<file path="src/rtl/uart_tx.sv">
// uart_tx: UART transmitter, one byte per request, framed as
// start | DATA_W bits LSB first | optional parity | STOP_BITS stop bits.
//   clk      : system clock, rising edge
//   rst      : asynchronous active-low reset
//   tx_start : send request, sampled only while tx_busy=0
//   tx_data  : byte captured on the accepting edge
//   tx       : serial line, idle high
//   tx_busy  : high from accepting edge until the frame ends
//   tx_done  : one-cycle pulse on the edge ending the last stop bit
module uart_tx #(
  parameter int DATA_W     = 8,
  parameter int BAUD_DIV   = 434,
  parameter int PARITY_EN  = 0,
  parameter int PARITY_ODD = 0,
  parameter int STOP_BITS  = 1
) (
  input  logic              clk,
  input  logic              rst,
  input  logic              tx_start,
  input  logic [DATA_W-1:0] tx_data,
  output logic              tx,
  output logic              tx_busy,
  output logic              tx_done
);

  localparam int BW = $clog2(BAUD_DIV);
  localparam int CW = $clog2(DATA_W);

  localparam logic [BW-1:0] BAUD_LAST =
    BW'(BAUD_DIV - 1);
  localparam logic [CW-1:0] BIT_LAST =
    CW'(DATA_W - 1);
  // stop_cnt value of the final stop bit
  localparam logic STOP_LAST = (STOP_BITS == 2);
  localparam logic PAR_ODD   = (PARITY_ODD != 0);
  localparam logic PAR_EN    = (PARITY_EN != 0);

  typedef enum logic [2:0] {
    TX_IDLE   = 3'd0,
    TX_START  = 3'd1,
    TX_DATA   = 3'd2,
    TX_PARITY = 3'd3,
    TX_STOP   = 3'd4
  } state_t;

  state_t            state, state_n;
  logic [BW-1:0]     baud_cnt, baud_n;
  logic [CW-1:0]     bit_cnt, bit_n;
  logic              stop_cnt, stop_n;
  logic [DATA_W-1:0] shift, shift_n;
  logic              parity, parity_n;
  logic              tx_n, busy_n, done_n;
  logic              baud_end;
  logic [BW-1:0]     baud_inc;

  assign baud_end = (baud_cnt == BAUD_LAST);
  assign baud_inc = baud_end ? '0
                             : baud_cnt + 1'b1;

  always_ff @(posedge clk or negedge rst) begin
    if (!rst) begin
      state    <= TX_IDLE;
      baud_cnt <= '0;
      bit_cnt  <= '0;
      stop_cnt <= 1'b0;
      shift    <= '0;
      parity   <= 1'b0;
      tx       <= 1'b1;
      tx_busy  <= 1'b0;
      tx_done  <= 1'b0;
    end else begin
      state    <= state_n;
      baud_cnt <= baud_n;
      bit_cnt  <= bit_n;
      stop_cnt <= stop_n;
      shift    <= shift_n;
      parity   <= parity_n;
      tx       <= tx_n;
      tx_busy  <= busy_n;
      tx_done  <= done_n;
    end
  end

  always_comb begin
    state_n  = state;
    baud_n   = baud_cnt;
    bit_n    = bit_cnt;
    stop_n   = stop_cnt;
    shift_n  = shift;
    parity_n = parity;
    tx_n     = tx;
    busy_n   = tx_busy;
    done_n   = 1'b0;

    case (state)
      TX_IDLE: begin
        tx_n   = 1'b1;
        busy_n = 1'b0;
        if (tx_start) begin
          shift_n  = tx_data;
          parity_n = (^tx_data) ^ PAR_ODD;
          state_n  = TX_START;
          tx_n     = 1'b0;
          busy_n   = 1'b1;
          baud_n   = '0;
        end
      end

      TX_START: begin
        baud_n = baud_inc;
        if (baud_end) begin
          state_n = TX_DATA;
          tx_n    = shift[0];
          bit_n   = '0;
        end
      end

      TX_DATA: begin
        baud_n = baud_inc;
        if (baud_end) begin
          if (bit_cnt == BIT_LAST) begin
            if (PAR_EN) begin
              state_n = TX_PARITY;
              tx_n    = parity;
            end else begin
              state_n = TX_STOP;
              tx_n    = 1'b1;
              stop_n  = 1'b0;
            end
          end else begin
            // tx takes the bit that the shift exposes
            shift_n = {1'b0, shift[DATA_W-1:1]};
            tx_n    = shift[1];
            bit_n   = bit_cnt + 1'b1;
          end
        end
      end

      TX_PARITY: begin
        baud_n = baud_inc;
        if (baud_end) begin
          state_n = TX_STOP;
          tx_n    = 1'b1;
          stop_n  = 1'b0;
        end
      end

      TX_STOP: begin
        baud_n = baud_inc;
        tx_n   = 1'b1;
        if (baud_end) begin
          if (stop_cnt == STOP_LAST) begin
            state_n = TX_IDLE;
            busy_n  = 1'b0;
            done_n  = 1'b1;
          end else begin
            stop_n = 1'b1;
          end
        end
      end

      default: begin
        state_n  = TX_IDLE;
        baud_n   = '0;
        bit_n    = '0;
        stop_n   = 1'b0;
        shift_n  = '0;
        parity_n = 1'b0;
        tx_n     = 1'b1;
        busy_n   = 1'b0;
      end
    endcase
  end

endmodule

</file>
<file path="config.mk">
export PLATFORM = ihp-sg13g2
export DESIGN_NAME = uart_tx
export DESIGN_NICKNAME = d
export VERILOG_FILES = /design/src/rtl/uart_tx.sv
export SDC_FILE = /design/constraint.sdc
export NUM_CORES = 1
export LEC_CHECK = 0
export BUFFER_PORTS_ARGS = -buffer_cell sg13g2_buf_4
export CAP_MARGIN = 5
export CELL_PAD_IN_SITES_DETAIL_PLACEMENT = 1
export CELL_PAD_IN_SITES_GLOBAL_PLACEMENT = 2
export CORE_UTILIZATION = 42
export CTS_CLUSTER_DIAMETER = 40
export CTS_CLUSTER_SIZE = 6
export DETAILED_ROUTE_END_ITERATION = 6
export PLACE_DENSITY_LB_ADDON = 0.1
export SLEW_MARGIN = 20
export SYNTH_ARGS = -nofsm -noshare
export SYNTH_HDL_FRONTEND = slang
export SYNTH_SLANG_ARGS = --single-unit
export TNS_END_PERCENT = 1
</file>
<file path="constraint.sdc">
create_clock -name clk -period 1.6 [get_ports clk]
set_input_delay 0.32 -clock clk [delete_from_list [all_inputs] [get_ports clk]]
set_output_delay 0.32 -clock clk [all_outputs]
set_load 0.01 [all_outputs]
</file>
## Word level (Yosys, flattened, before mapping)

Cells that the tools add are included.

- Add/sub/neg operators: 2
- Eq/ne operators: 14
- Multiplexer cells: 38
- Bitwise gates (word level): 4
- Reduce and logical (&&, ||, !) cells: 12

Operators by type and width:

| kind | number |
|---|---|
| 2-to-1 mux 3 bit | 10 |
| 2-to-1 mux 8 bit | 3 |
| one-hot mux 8 bit (3 select lines) | 1 |
| 2-to-1 mux 9 bit | 2 |
| one-hot mux 9 bit (2 select lines) | 1 |
| 2-to-1 mux 1 bit | 16 |
| != test 2 bit (second input constant) | 8 |
| one-hot mux 3 bit (5 select lines) | 1 |
| adder 9 x 1 -> 9 bit (second input constant) | 1 |
| equality test 9 bit (second input constant) | 1 |
| one-hot mux 3 bit (3 select lines) | 1 |
| OR reduction 3 bit | 3 |
| one-hot mux 1 bit (4 select lines) | 2 |
| AND reduction 4 bit | 2 |
| AND reduction 7 bit | 1 |
| equality test 3 x 2 -> 1 bit (second input constant) | 2 |
| equality test 3 bit (second input constant) | 2 |
| AND reduction 3 bit | 2 |
| AND reduction 5 bit | 1 |
| NOT 1 bit | 4 |
| OR reduction 4 bit | 1 |
| adder 3 x 1 -> 3 bit (second input constant) | 1 |
| equality test 3 x 1 -> 1 bit (second input constant) | 1 |
| zero test 3 bit | 1 |
| other kinds (2) | 2 |

- Register bits after elaboration: 27
- Input bits: 11
- Output and inout port bits: 3
- Logic and storage cells: 78

## Longest topological paths before layout

Gate-level depths: netlist (run 1).

- Depth after elaboration: 4
- Depth in mapped cells: 7
- Mapped depth without buffers: 5

## Worst setup path after synthesis (run 1)

Ideal clock, no wire load.

- Path kind: register to register
- Start: register baud_cnt[0]
- End: register shift[1]
- Setup time: 0.118 ns
- Arrival: 0.892 ns
- Required time: 1.482 ns
- Slack: 0.590 ns
- Stages on the path, launching flop included: 7
- Buffers on the path: 1
- Clock period less this slack: 1.010 ns
- Path through: dfrbpq_1 > inv_2 > nor4_2 > and3_1 > o21ai_1 > buf_4 > mux2_1

- Cells in the longest elaborated chain, start to end: 3

Ends and longest elaborated chain:

| element | RTL line | text |
|---|---|---|
| from (decl) | 47 | `logic [BW-1:0] baud_cnt, baud_n;` |
| from (signal assigned) | 73 | `baud_cnt <= baud_n;` |
| equality test 9 bit | 56 | `assign baud_end = (baud_cnt == BAUD_LAST);` |
| != test 2 bit (no line) | - |  |
| AND reduction 4 bit (no line) | - |  |
| to (signal assigned) | 76 | `shift <= shift_n;` |
| to (decl) | 50 | `logic [DATA_W-1:0] shift, shift_n;` |

Every way passes these cells.
A chain may end at the register's enable or synchronous reset.

## Worst setup path in the final report (run 1)

- Start: register state[2]
- End: register shift[4]

- Cells in the longest elaborated chain, start to end: 4
- Elaborated cells on any way between the ends: 12
- Classes of those cells: eq/ne: 7; mux: 1; bitwise: 1; reduce/logical: 3

Ends and longest elaborated chain:

| element | RTL line | text |
|---|---|---|
| from (decl) | 46 | `state_t state, state_n;` |
| from (signal assigned) | 72 | `state <= state_n;` |
| equality test 3 bit (tied with other cells) | 95 | `case (state)` |
| OR reduction 3 bit (no line) | - |  |
| NOT 1 bit (no line) | - |  |
| AND reduction 4 bit (no line) | - |  |

Parallel ways exist; a longest one is shown, timed or not.

==> results.tsv, run 1 <==
stage	metric	value	unit
cells_and_area	final_nets	203	
synth	ys_warn_count	1	
critical_path	worstPathRequired	1680	ps
sta	fin_skew	10.9	ps
floorplanning	die_area	13200	um2
global_route	grt_pass1_wl	8420	um
synth	ys_types	28	
power	leakage	186	nW
routing	drc	0	
routing	drt_pass1_iterations	4	
floorplanning	core-area	6020	um2
placed_design	dpl.hpwl	3900	um
global_route	grt_antenna_before_repair	0	
sta	max_freq	731	MHz
global_route	grt-ovfl-total	0	
cells_and_area	stdcell_count	192	
sta	tightest_slew	548	ps
critical_path	r2r_cells	4	
sta	finalCriticalPeriod	1370	ps
cells_and_area	fin_util	0.490	
placed_design	port_buffers	13	
critical_path	cp.arrival	1450	ps
synth	yosysTopAreaCell	dfrbpq_1	
synth	synth_flop_cell	dfrbpq_1	
global_route	grt_max_degree	9	
sta	setup_viol	0	
clock_network	cts-htree-levels	2	
placed_design	gp_congestion	0.469	
critical_path	crit_type	reg -> reg	
critical_path	endpoint_kind	register	
sta	drv_slew	0	
cells_and_area	layout-drive-gt1-share	0.130	
critical_path	cp_max_fo	8	
sta	hold_viol_final	0	
routing	wl	5180	um
clock_network	hold_buffers	0	
global_route	grtUsageTotal	0.0596	
power	peakVddDrop	3.59	mV
synth	synth_top_cell_area_share	0.473	
routing	routedWlPerCell	27.0	um
sta	setup_ws	232	ps
routing	via_count	1199	
clock_network	clock_sinks	26	
floorplanning	rows	20	
routing	drt-initial-drc-count	44	
power	power_density	479	nW/um2
synth	synth_nets	183	
global_route	grt_pass1_vias	1293	
sta	drv_fanout	0	
routing	detail-route-antenna-nets	0	
floorplanning	initial_utilization	0.447	
sta	setup_tns	0	ps
clock_network	cts_setup_buffers	0	
clock_network	cts_tree	built	
cells_and_area	synthToLayoutAreaGrowth	9.64	%
floorplanning	nWellTaps	0	
placed_design	dpl_worst_slack	255	ps
sta	slew_headroom	0.781	
worst_hold_path	hold_class	in -> async	
clock_network	cts_buffers	5	
clock_network	clk_path_buf_depth	2	
floorplanning	ioPinCount	14	
clock_network	path_clk_slew	60	ps
cells_and_area	antenna_cells	0	
routing	vias_per_cell	6.24	
status	status	complete, no violations	
flow_run	maxCapViolations	0	
synth	ys_ff_latch	26	
cells_and_area	fillers	414	
placed_design	place_inst	185	
sta	finalCritPeriodShare	0.855	
floorplanning	die-height	115	um
sta	rsz0062_at_grt	false	
cells_and_area	final_cell_mix	26 x nand2_1, 26 x dfrbpq_1, 19 x nor2_1	
clock_network	clockRootBuffer	buf_4	
critical_path	cp-start-kind	register	
synth	ys_seq_area_frac	0.473	
clock_network	cts_resized	0	
synth	synthesis.area	2690	um2
synth	netlist_instances	172	
synth	synth.area.top_cells	dfrbpq_1 47%, nand2_1 7.0%, mux2_1 6.1%	
synth	syn_avg_cell_area	15.6	um2
floorplanning	die_w	115	um
clock_network	clk_latency	200	ps
logic make-up after synthesis:
kind of cell	share of synthesized area
simple gates	0.238
buf+inv	0.0553
flops	0.473
compound gates	0.129
xor+xnor	0.0432
mux	0.0607
flip-flops by register name, indices dropped and copies added (netlist names):
name and count:
tx_done 1, tx_busy 1, baud_cnt 9, state 3
shift 8, tx 1, bit_cnt 3
cells in the mapped netlist, types with 3 or more instances:
library cell,instances
a21oi_1,15
a22oi_1,5
buf_1,5
buf_2,4
dfrbpq_1,26
inv_1,10
mux2_1,9
nand2_1,26
nand3_1,6
nor2_1,19
nor3_1,3
nor4_2,4
o21ai_1,13
or2_1,3
xnor2_1,6
report_power, final:
part           internal [W]  switching [W]
Sequential         0.000967      0.0000442
Combinational     0.0000658      0.0000691
Clock              0.000120       0.000146
Total               0.00115       0.000259
worst max-delay path, stage by stage (launching register included):
cell and delay (ps):
dfrbpq_1 240, inv_1 120, nand2_1 140, o21ai_1 470, mux2_1 270
metrics by stage:
stage	total power (W)	cell area [um2]	hold WS, ps
2_1_floorplan	0.00111	2690	291
3_3_place_gp	0.00115	2870	299
3_5_place_dp	0.00116	2870	310
4_1_cts	0.00142	2950	323
5_1_grt	0.00147	2950	317
6_report	0.00141	2950	323
per-layer routing:
layer	up-vias	wire, um	GRT usage
Metal1	638	-	-
Metal2	548	2950	0.161
Metal3	13	2180	0.0863
Metal4	0	45	0
Metal5	-	0	0
path summary, 6_finish.rpt:
| path | slack [ps] | end | from |
|---|---|---|---|
| setup / recovery | 230 | shift[4]$_DFFE_PN0P_ | state[2]$_DFFE_PN0P_ |
| hold / removal | 320 | tx_busy$_DFFE_PN0P_ | rst |
| setup reg to reg | 230 | shift[4]$_DFFE_PN0P_ | state[2]$_DFFE_PN0P_ |
| hold reg to reg | 320 | shift[7]$_DFFE_PN0P_ | shift[7]$_DFFE_PN0P_ |
| max in group asynchronous | 970 | baud_cnt[5]$_DFFE_PN0P_ | rst |
| min in group clk | 320 | shift[7]$_DFFE_PN0P_ | shift[7]$_DFFE_PN0P_ |
cell type report:
class,count,area (um2),share of cell area
clock buffer,5,72.6,0.0246
clock inverter,2,10.9,0.00369
inverter,11,61.7,0.0209
multi-input combinational,125,1270,0.430
sequential,26,1270,0.432
timing repair buffer,23,263,0.0892
No activity file was read; power rests on OpenSTA's default activity.
==> run 2, diff against run 1 <==
- GPL_TIMING_DRIVEN: unset -> 0
==> results.tsv, run 2 (synthesis results as in run 1) <==
stage	metric	value	unit
sta	rsz0062_at_grt	false	
global_route	grt-ovfl-total	0	
sta	tightest_slew	264	ps
global_route	grt_antenna_before_repair	0	
floorplanning	initial_utilization	0.447	
sta	fin_skew	6.46	ps
sta	setup_viol	0	
critical_path	reg2reg_slack	330	ps
placed_design	dpl-instance-area	2950	um2
worst_hold_path	hold_class	reg -> reg	
routing	via_count	1223	
clock_network	cts_buffers	5	
clock_network	clockRootBuffer	buf_4	
routing	wl_metal2	2860	um
placed_design	place_inst	195	
cells_and_area	multi_input_area	1270	um2
placed_design	dpl.hpwl	3900	um
global_route	grt_max_degree	9	
floorplanning	rows	20	
critical_path	crit_chain	buf_2 -> buf_1 -> buf_1 -> buf_1 -> nor2_1 -> o21ai_1 -> a221oi_1 -> mux2_1	
routing	dr_wl_metal3	2130	um
critical_path	endpoint_kind	register	
critical_path	rr_endpoint	tx$_DFFE_PN1P_	
global_route	grt_pass1_wl	8400	um
status	status	complete, no violations	
routing	drc	0	
critical_path	timing.rr.start	state[0]$_DFFE_PN0P_	
floorplanning	die_w	115	um
routing	detail-route-antenna-nets	0	
clock_network	cts-htree-levels	2	
sta	finalCriticalPeriod	1270	ps
clock_network	clk_path_buf_depth	2	
floorplanning	nWellTaps	0	
cells_and_area	layout-drive-gt1-share	0.144	
clock_network	cts_resized	0	
critical_path	critPathSlowestCell	buf_1	
floorplanning	die_area	13200	um2
clock_network	cts_setup_buffers	0	
clock_network	path_clk_slew	50	ps
worst_hold_path	hp-start	shift[7]$_DFFE_PN0P_	
placed_design	gp_congestion	0.467	
sta	max_freq	790	MHz
critical_path	cp_common_cell	buf_1	
cells_and_area	fillers	426	
sta	slew_headroom	0.895	
worst_hold_path	holdPathEnd	shift[7]$_DFFE_PN0P_	
cells_and_area	regMostFlops	baud_cnt	
routing	wl	5030	um
cells_and_area	antenna_cells	0	
cells_and_area	seq_area	1270	um2
critical_path	cp-start-kind	register	
critical_path	crit_type	reg -> reg	
cells_and_area	final_cell_mix	26 x nand2_1, 26 x dfrbpq_1, 19 x nor2_1, 19 x buf_4	
clock_network	hold_buffers	0	
power	peakVddDrop	1.93	mV
cells_and_area	stdcell_count	202	
routing	drt-initial-drc-count	44	
floorplanning	die-height	115	um
critical_path	worstPathRequired	1680	ps
sta	drv_fanout	0	
critical_path	cp_max_fo	8	
cells_and_area	synthToLayoutAreaGrowth	12.8	%
global_route	grtUsageTotal	0.0575	
sta	holdWs	324	ps
floorplanning	ioPinCount	14	
cells_and_area	largest_reg_flops	9	
sta	setup_tns	0	ps
routing	routedWlPerCell	24.9	um
flow_run	maxCapViolations	0	
sta	drv_slew	0	
critical_path	r2r_cells	8	
cells_and_area	reg_top3	baud_cnt (9), shift (8)	
power	power_density	466	nW/um2
clock_network	clk_latency	200	ps
sta	hold_viol_final	0	
clock_network	cts_tree	built	
global_route	grt_pass1_vias	1364	
routing	wl_metal4	42	um
sta	finalCritPeriodShare	0.791	
critical_path	slowest_delay	190	ps
routing	drt_pass1_iterations	4	
routing	vias_per_cell	6.05	
cells_and_area	final_nets	213	
clock_network	clock_sinks	26	
floorplanning	core-area	6020	um2
worst_hold_path	hold_depth	1	
power	leakage	181	nW
cells_and_area	postLayoutCellArea	3040	um2
critical_path	cp.arrival	1340	ps
placed_design	port_buffers	13	
## run 2: changes by cell type in the layout (fill, tap and decap cells not counted), sizes merged
cell,before,now
buf,28,38
## run 2: worst max-delay path by stage
stage | from | end | slack (ps) | cells past startpoint
after floorplan | baud_cnt[0]$_DFFE_PN0P_ | shift[1]$_DFFE_PN0P_ | 590 | 6
after global placement | baud_cnt[4]$_DFFE_PN0P_ | state[2]$_DFFE_PN0P_ | 420 | 5
after detailed placement | state[0]$_DFFE_PN0P_ | tx$_DFFE_PN1P_ | 330 | 8
after CTS | state[0]$_DFFE_PN0P_ | tx$_DFFE_PN1P_ | 310 | 8
after global routing | state[0]$_DFFE_PN0P_ | tx$_DFFE_PN1P_ | 210 | 8
final | state[0]$_DFFE_PN0P_ | tx$_DFFE_PN1P_ | 330 | 8
## run 2: area by class of cell
| cell class | instances | share of cell area |
|---|---|---|
| flip-flops and latches | 26 | 0.420 |
| multi-input cells | 125 | 0.418 |
| repair buffers | 23 | 0.0861 |
| plain buffers | 10 | 0.0287 |
| clock buffers | 5 | 0.0239 |
| inverters | 11 | 0.0203 |
| clock inverters | 2 | 0.00359 |
## run 2: metal layers
metal   part of all wire  GRT usage  up-vias
Metal1                 -          -      660
Metal2              0.57      0.150      550
Metal3              0.42     0.0877       13
Metal4            0.0083          0        0
Metal5                 0          0        -
## run 2: metrics by stage
| stage | setup slack (ps) | total power (W) | util |
|---|---|---|---|
| 5_1_grt | 207 | 0.00148 | 0.504 |
| 6_report | 335 | 0.00141 | 0.504 |
| 4_1_cts | 312 | 0.00142 | 0.504 |
| 3_3_place_gp | 422 | 0.00115 | 0.478 |
| 2_1_floorplan | 590 | 0.00111 | - |
| 3_5_place_dp | 332 | 0.00116 | 0.490 |
## run 2: power breakdown
part | total (W) | internal (W) | switching (W)
Sequential | 0.00101 | 0.000967 | 0.0000447
Combinational | 0.000136 | 0.0000662 | 0.0000701
Clock | 0.000267 | 0.000120 | 0.000147
Total | 0.00141 | 0.00115 | 0.000262
## run 2: critical path: cells and delay by family (launching register included)
family | cells | cell delay, ps
flip-flops | 1 | 180
buffers and inverters | 4 | 580
multiplexers | 1 | 140
AO/OA/AOI/OAI | 2 | 180
AND/OR/NAND/NOR | 1 | 80
==> run 3, diff against run 2 <==
- CORE_UTILIZATION: 42 -> 39
- clock period: 1.6 -> 1.25 ns (I/O delays scaled with it)
==> results.tsv, run 3 (synthesis results as in run 1) <==
stage	metric	value	unit
status	status	complete, no violations	
clock_network	clk_latency	190	ps
critical_path	worstPathRequired	1330	ps
critical_path	endpoint_kind	register	
clock_network	cts_tree	built	
sta	max_freq	858	MHz
clock_network	path_clk_slew	50	ps
sta	hold_viol_final	0	
sta	fin_skew	2.26	ps
cells_and_area	final_common_cell	nand2_1	
clock_network	cts_buffers	5	
floorplanning	initial_utilization	0.411	
cells_and_area	synthToLayoutAreaGrowth	14.5	%
cells_and_area	antenna_cells	0	
routing	vias_per_cell	6.15	
routing	drt_pass1_iterations	4	
routing	wl	5180	um
critical_path	crit_chain	nand2_1 -> nor4_2 -> and3_1 -> o21ai_1 -> buf_4 -> mux2_1	
power	fin_total_pwr	0.00182	W
routing	detail-route-antenna-nets	0	
sta	setup_tns	0	ps
sta	setup_ws	85.2	ps
cells_and_area	regMostFlops	baud_cnt	
cells_and_area	largest_reg_flops	9	
worst_hold_path	hold_class	in -> reg	
sta	holdWs	275	ps
critical_path	cp-start-kind	register	
critical_path	slowest_delay	240	ps
cells_and_area	final_cell_mix	24 x nand2_1, 23 x dfrbpq_1, 19 x buf_4	
critical_path	critPathSlowestCell	nor4_2	
placed_design	dpl.hpwl	3890	um
sta	tightest_slew	294	ps
sta	slew_headroom	0.883	
critical_path	cp.arrival	1240	ps
clock_network	clockRootBuffer	buf_4	
placed_design	gp_congestion	0.455	
routing	highest_layer	Metal4	
cells_and_area	reg_top3	baud_cnt (9), shift (8)	
clock_network	clk_path_buf_depth	2	
floorplanning	rows	21	
floorplanning	die-height	118	um
placed_design	dpl_worst_slack	15.4	ps
routing	dr_wl_metal3	2170	um
critical_path	cp_max_fo	8	
sta	finalCriticalPeriod	1160	ps
global_route	grt_antenna_before_repair	0	
critical_path	crit_type	reg -> reg	
power	power_density	590	nW/um2
routing	via_count	1260	
sta	finalCritPeriodShare	0.932	
floorplanning	die_area	13900	um2
clock_network	clock_sinks	26	
global_route	grt-ovfl-total	0	
sta	setup_viol	0	
global_route	grtUsageTotal	0.0542	
global_route	grt_max_degree	9	
clock_network	hold_buffers	0	
power	leakage	210	nW
global_route	grt_pass1_wl	8320	um
floorplanning	ioPinCount	14	
placed_design	port_buffers	13	
routing	wl_metal4	84	um
clock_network	cts-htree-levels	2	
global_route	grt_pass1_vias	1299	
sta	drv_slew	0	
floorplanning	nWellTaps	0	
power	peakVddDrop	4.27	mV
flow_run	maxCapViolations	0	
sta	rsz0062_at_grt	false	
cells_and_area	final_nets	216	
routing	drc	0	
routing	drt-initial-drc-count	54	
floorplanning	core-area	6550	um2
routing	wl_metal2	2920	um
sta	drv_fanout	0	
routing	routedWlPerCell	25.2	um
cells_and_area	layout-drive-gt1-share	0.190	
floorplanning	die_w	118	um
==> run 3: cell count changes in the layout (fill, tap and decap cells not counted), sizes merged <==
cell	previous run	this run
buf	38	41
==> run 3: through the flow <==
| step | cells | util | instance area (um2) |
|---|---|---|---|
| 3_5_place_dp | 195 | 0.450 | 2950 |
| 2_1_floorplan | 172 | - | 2690 |
| 6_report | 205 | 0.470 | 3080 |
| 3_3_place_gp | 185 | 0.439 | 2880 |
| 5_1_grt | 205 | 0.470 | 3080 |
| 4_1_cts | 202 | 0.464 | 3040 |
==> run 3: path summary, 6_finish.rpt <==
check,from,to,slack (ps),cells past startpoint
worst max-delay path,baud_cnt[8]$_DFFE_PN0P_,shift[4]$_DFFE_PN0P_,90,6
worst min-delay path,tx_data[7],shift[7]$_DFFE_PN0P_,270,4
worst max register to register,baud_cnt[8]$_DFFE_PN0P_,shift[4]$_DFFE_PN0P_,90,6
worst min register to register,shift[7]$_DFFE_PN0P_,shift[7]$_DFFE_PN0P_,320,1
max in group asynchronous,rst,baud_cnt[6]$_DFFE_PN0P_,280,4
min in group asynchronous,rst,tx_busy$_DFFE_PN0P_,390,2
==> run 3: repair_timing <==
item,CTS,global route
setup endpoints to repair,1,18
pin swaps,0,4
setup buffers,0,3
gates resized for setup,1,9
==> run 3: worst max-delay path, delay by kind of cell, from the launching register on <==
kind / cells / cell delay [ps]
simple gates: 3 / 500
flops: 1 / 200
mux: 1 / 150
buf+inv: 1 / 120
compound gates: 1 / 80
==> run 3: area by class of cell <==
type | count | area [um2]
Inverter | 11 | 63.5
Fill cell | 463 | 3470
Clock inverter | 2 | 10.9
Multi-Input combinational cell | 125 | 1280
Buffer | 10 | 87.1
Sequential cell | 26 | 1280
Timing Repair Buffer | 26 | 288
Clock buffer | 5 | 72.6
==> run 3: metal layers <==
| layer | global-route usage | vias up |
|---|---|---|
| Metal1 | - | 667 |
| Metal5 | 0 | - |
| Metal2 | 0.143 | 577 |
| Metal3 | 0.0815 | 16 |
| Metal4 | 0 | 0 |
==> run 3: where the power goes <==
| group | switching (W) | total (W) | internal [W] |
|---|---|---|---|
| Combinational | 0.0000914 | 0.000178 | 0.0000871 |
| Sequential | 0.0000584 | 0.00130 | 0.00124 |
| Clock | 0.000185 | 0.000338 | 0.000153 |
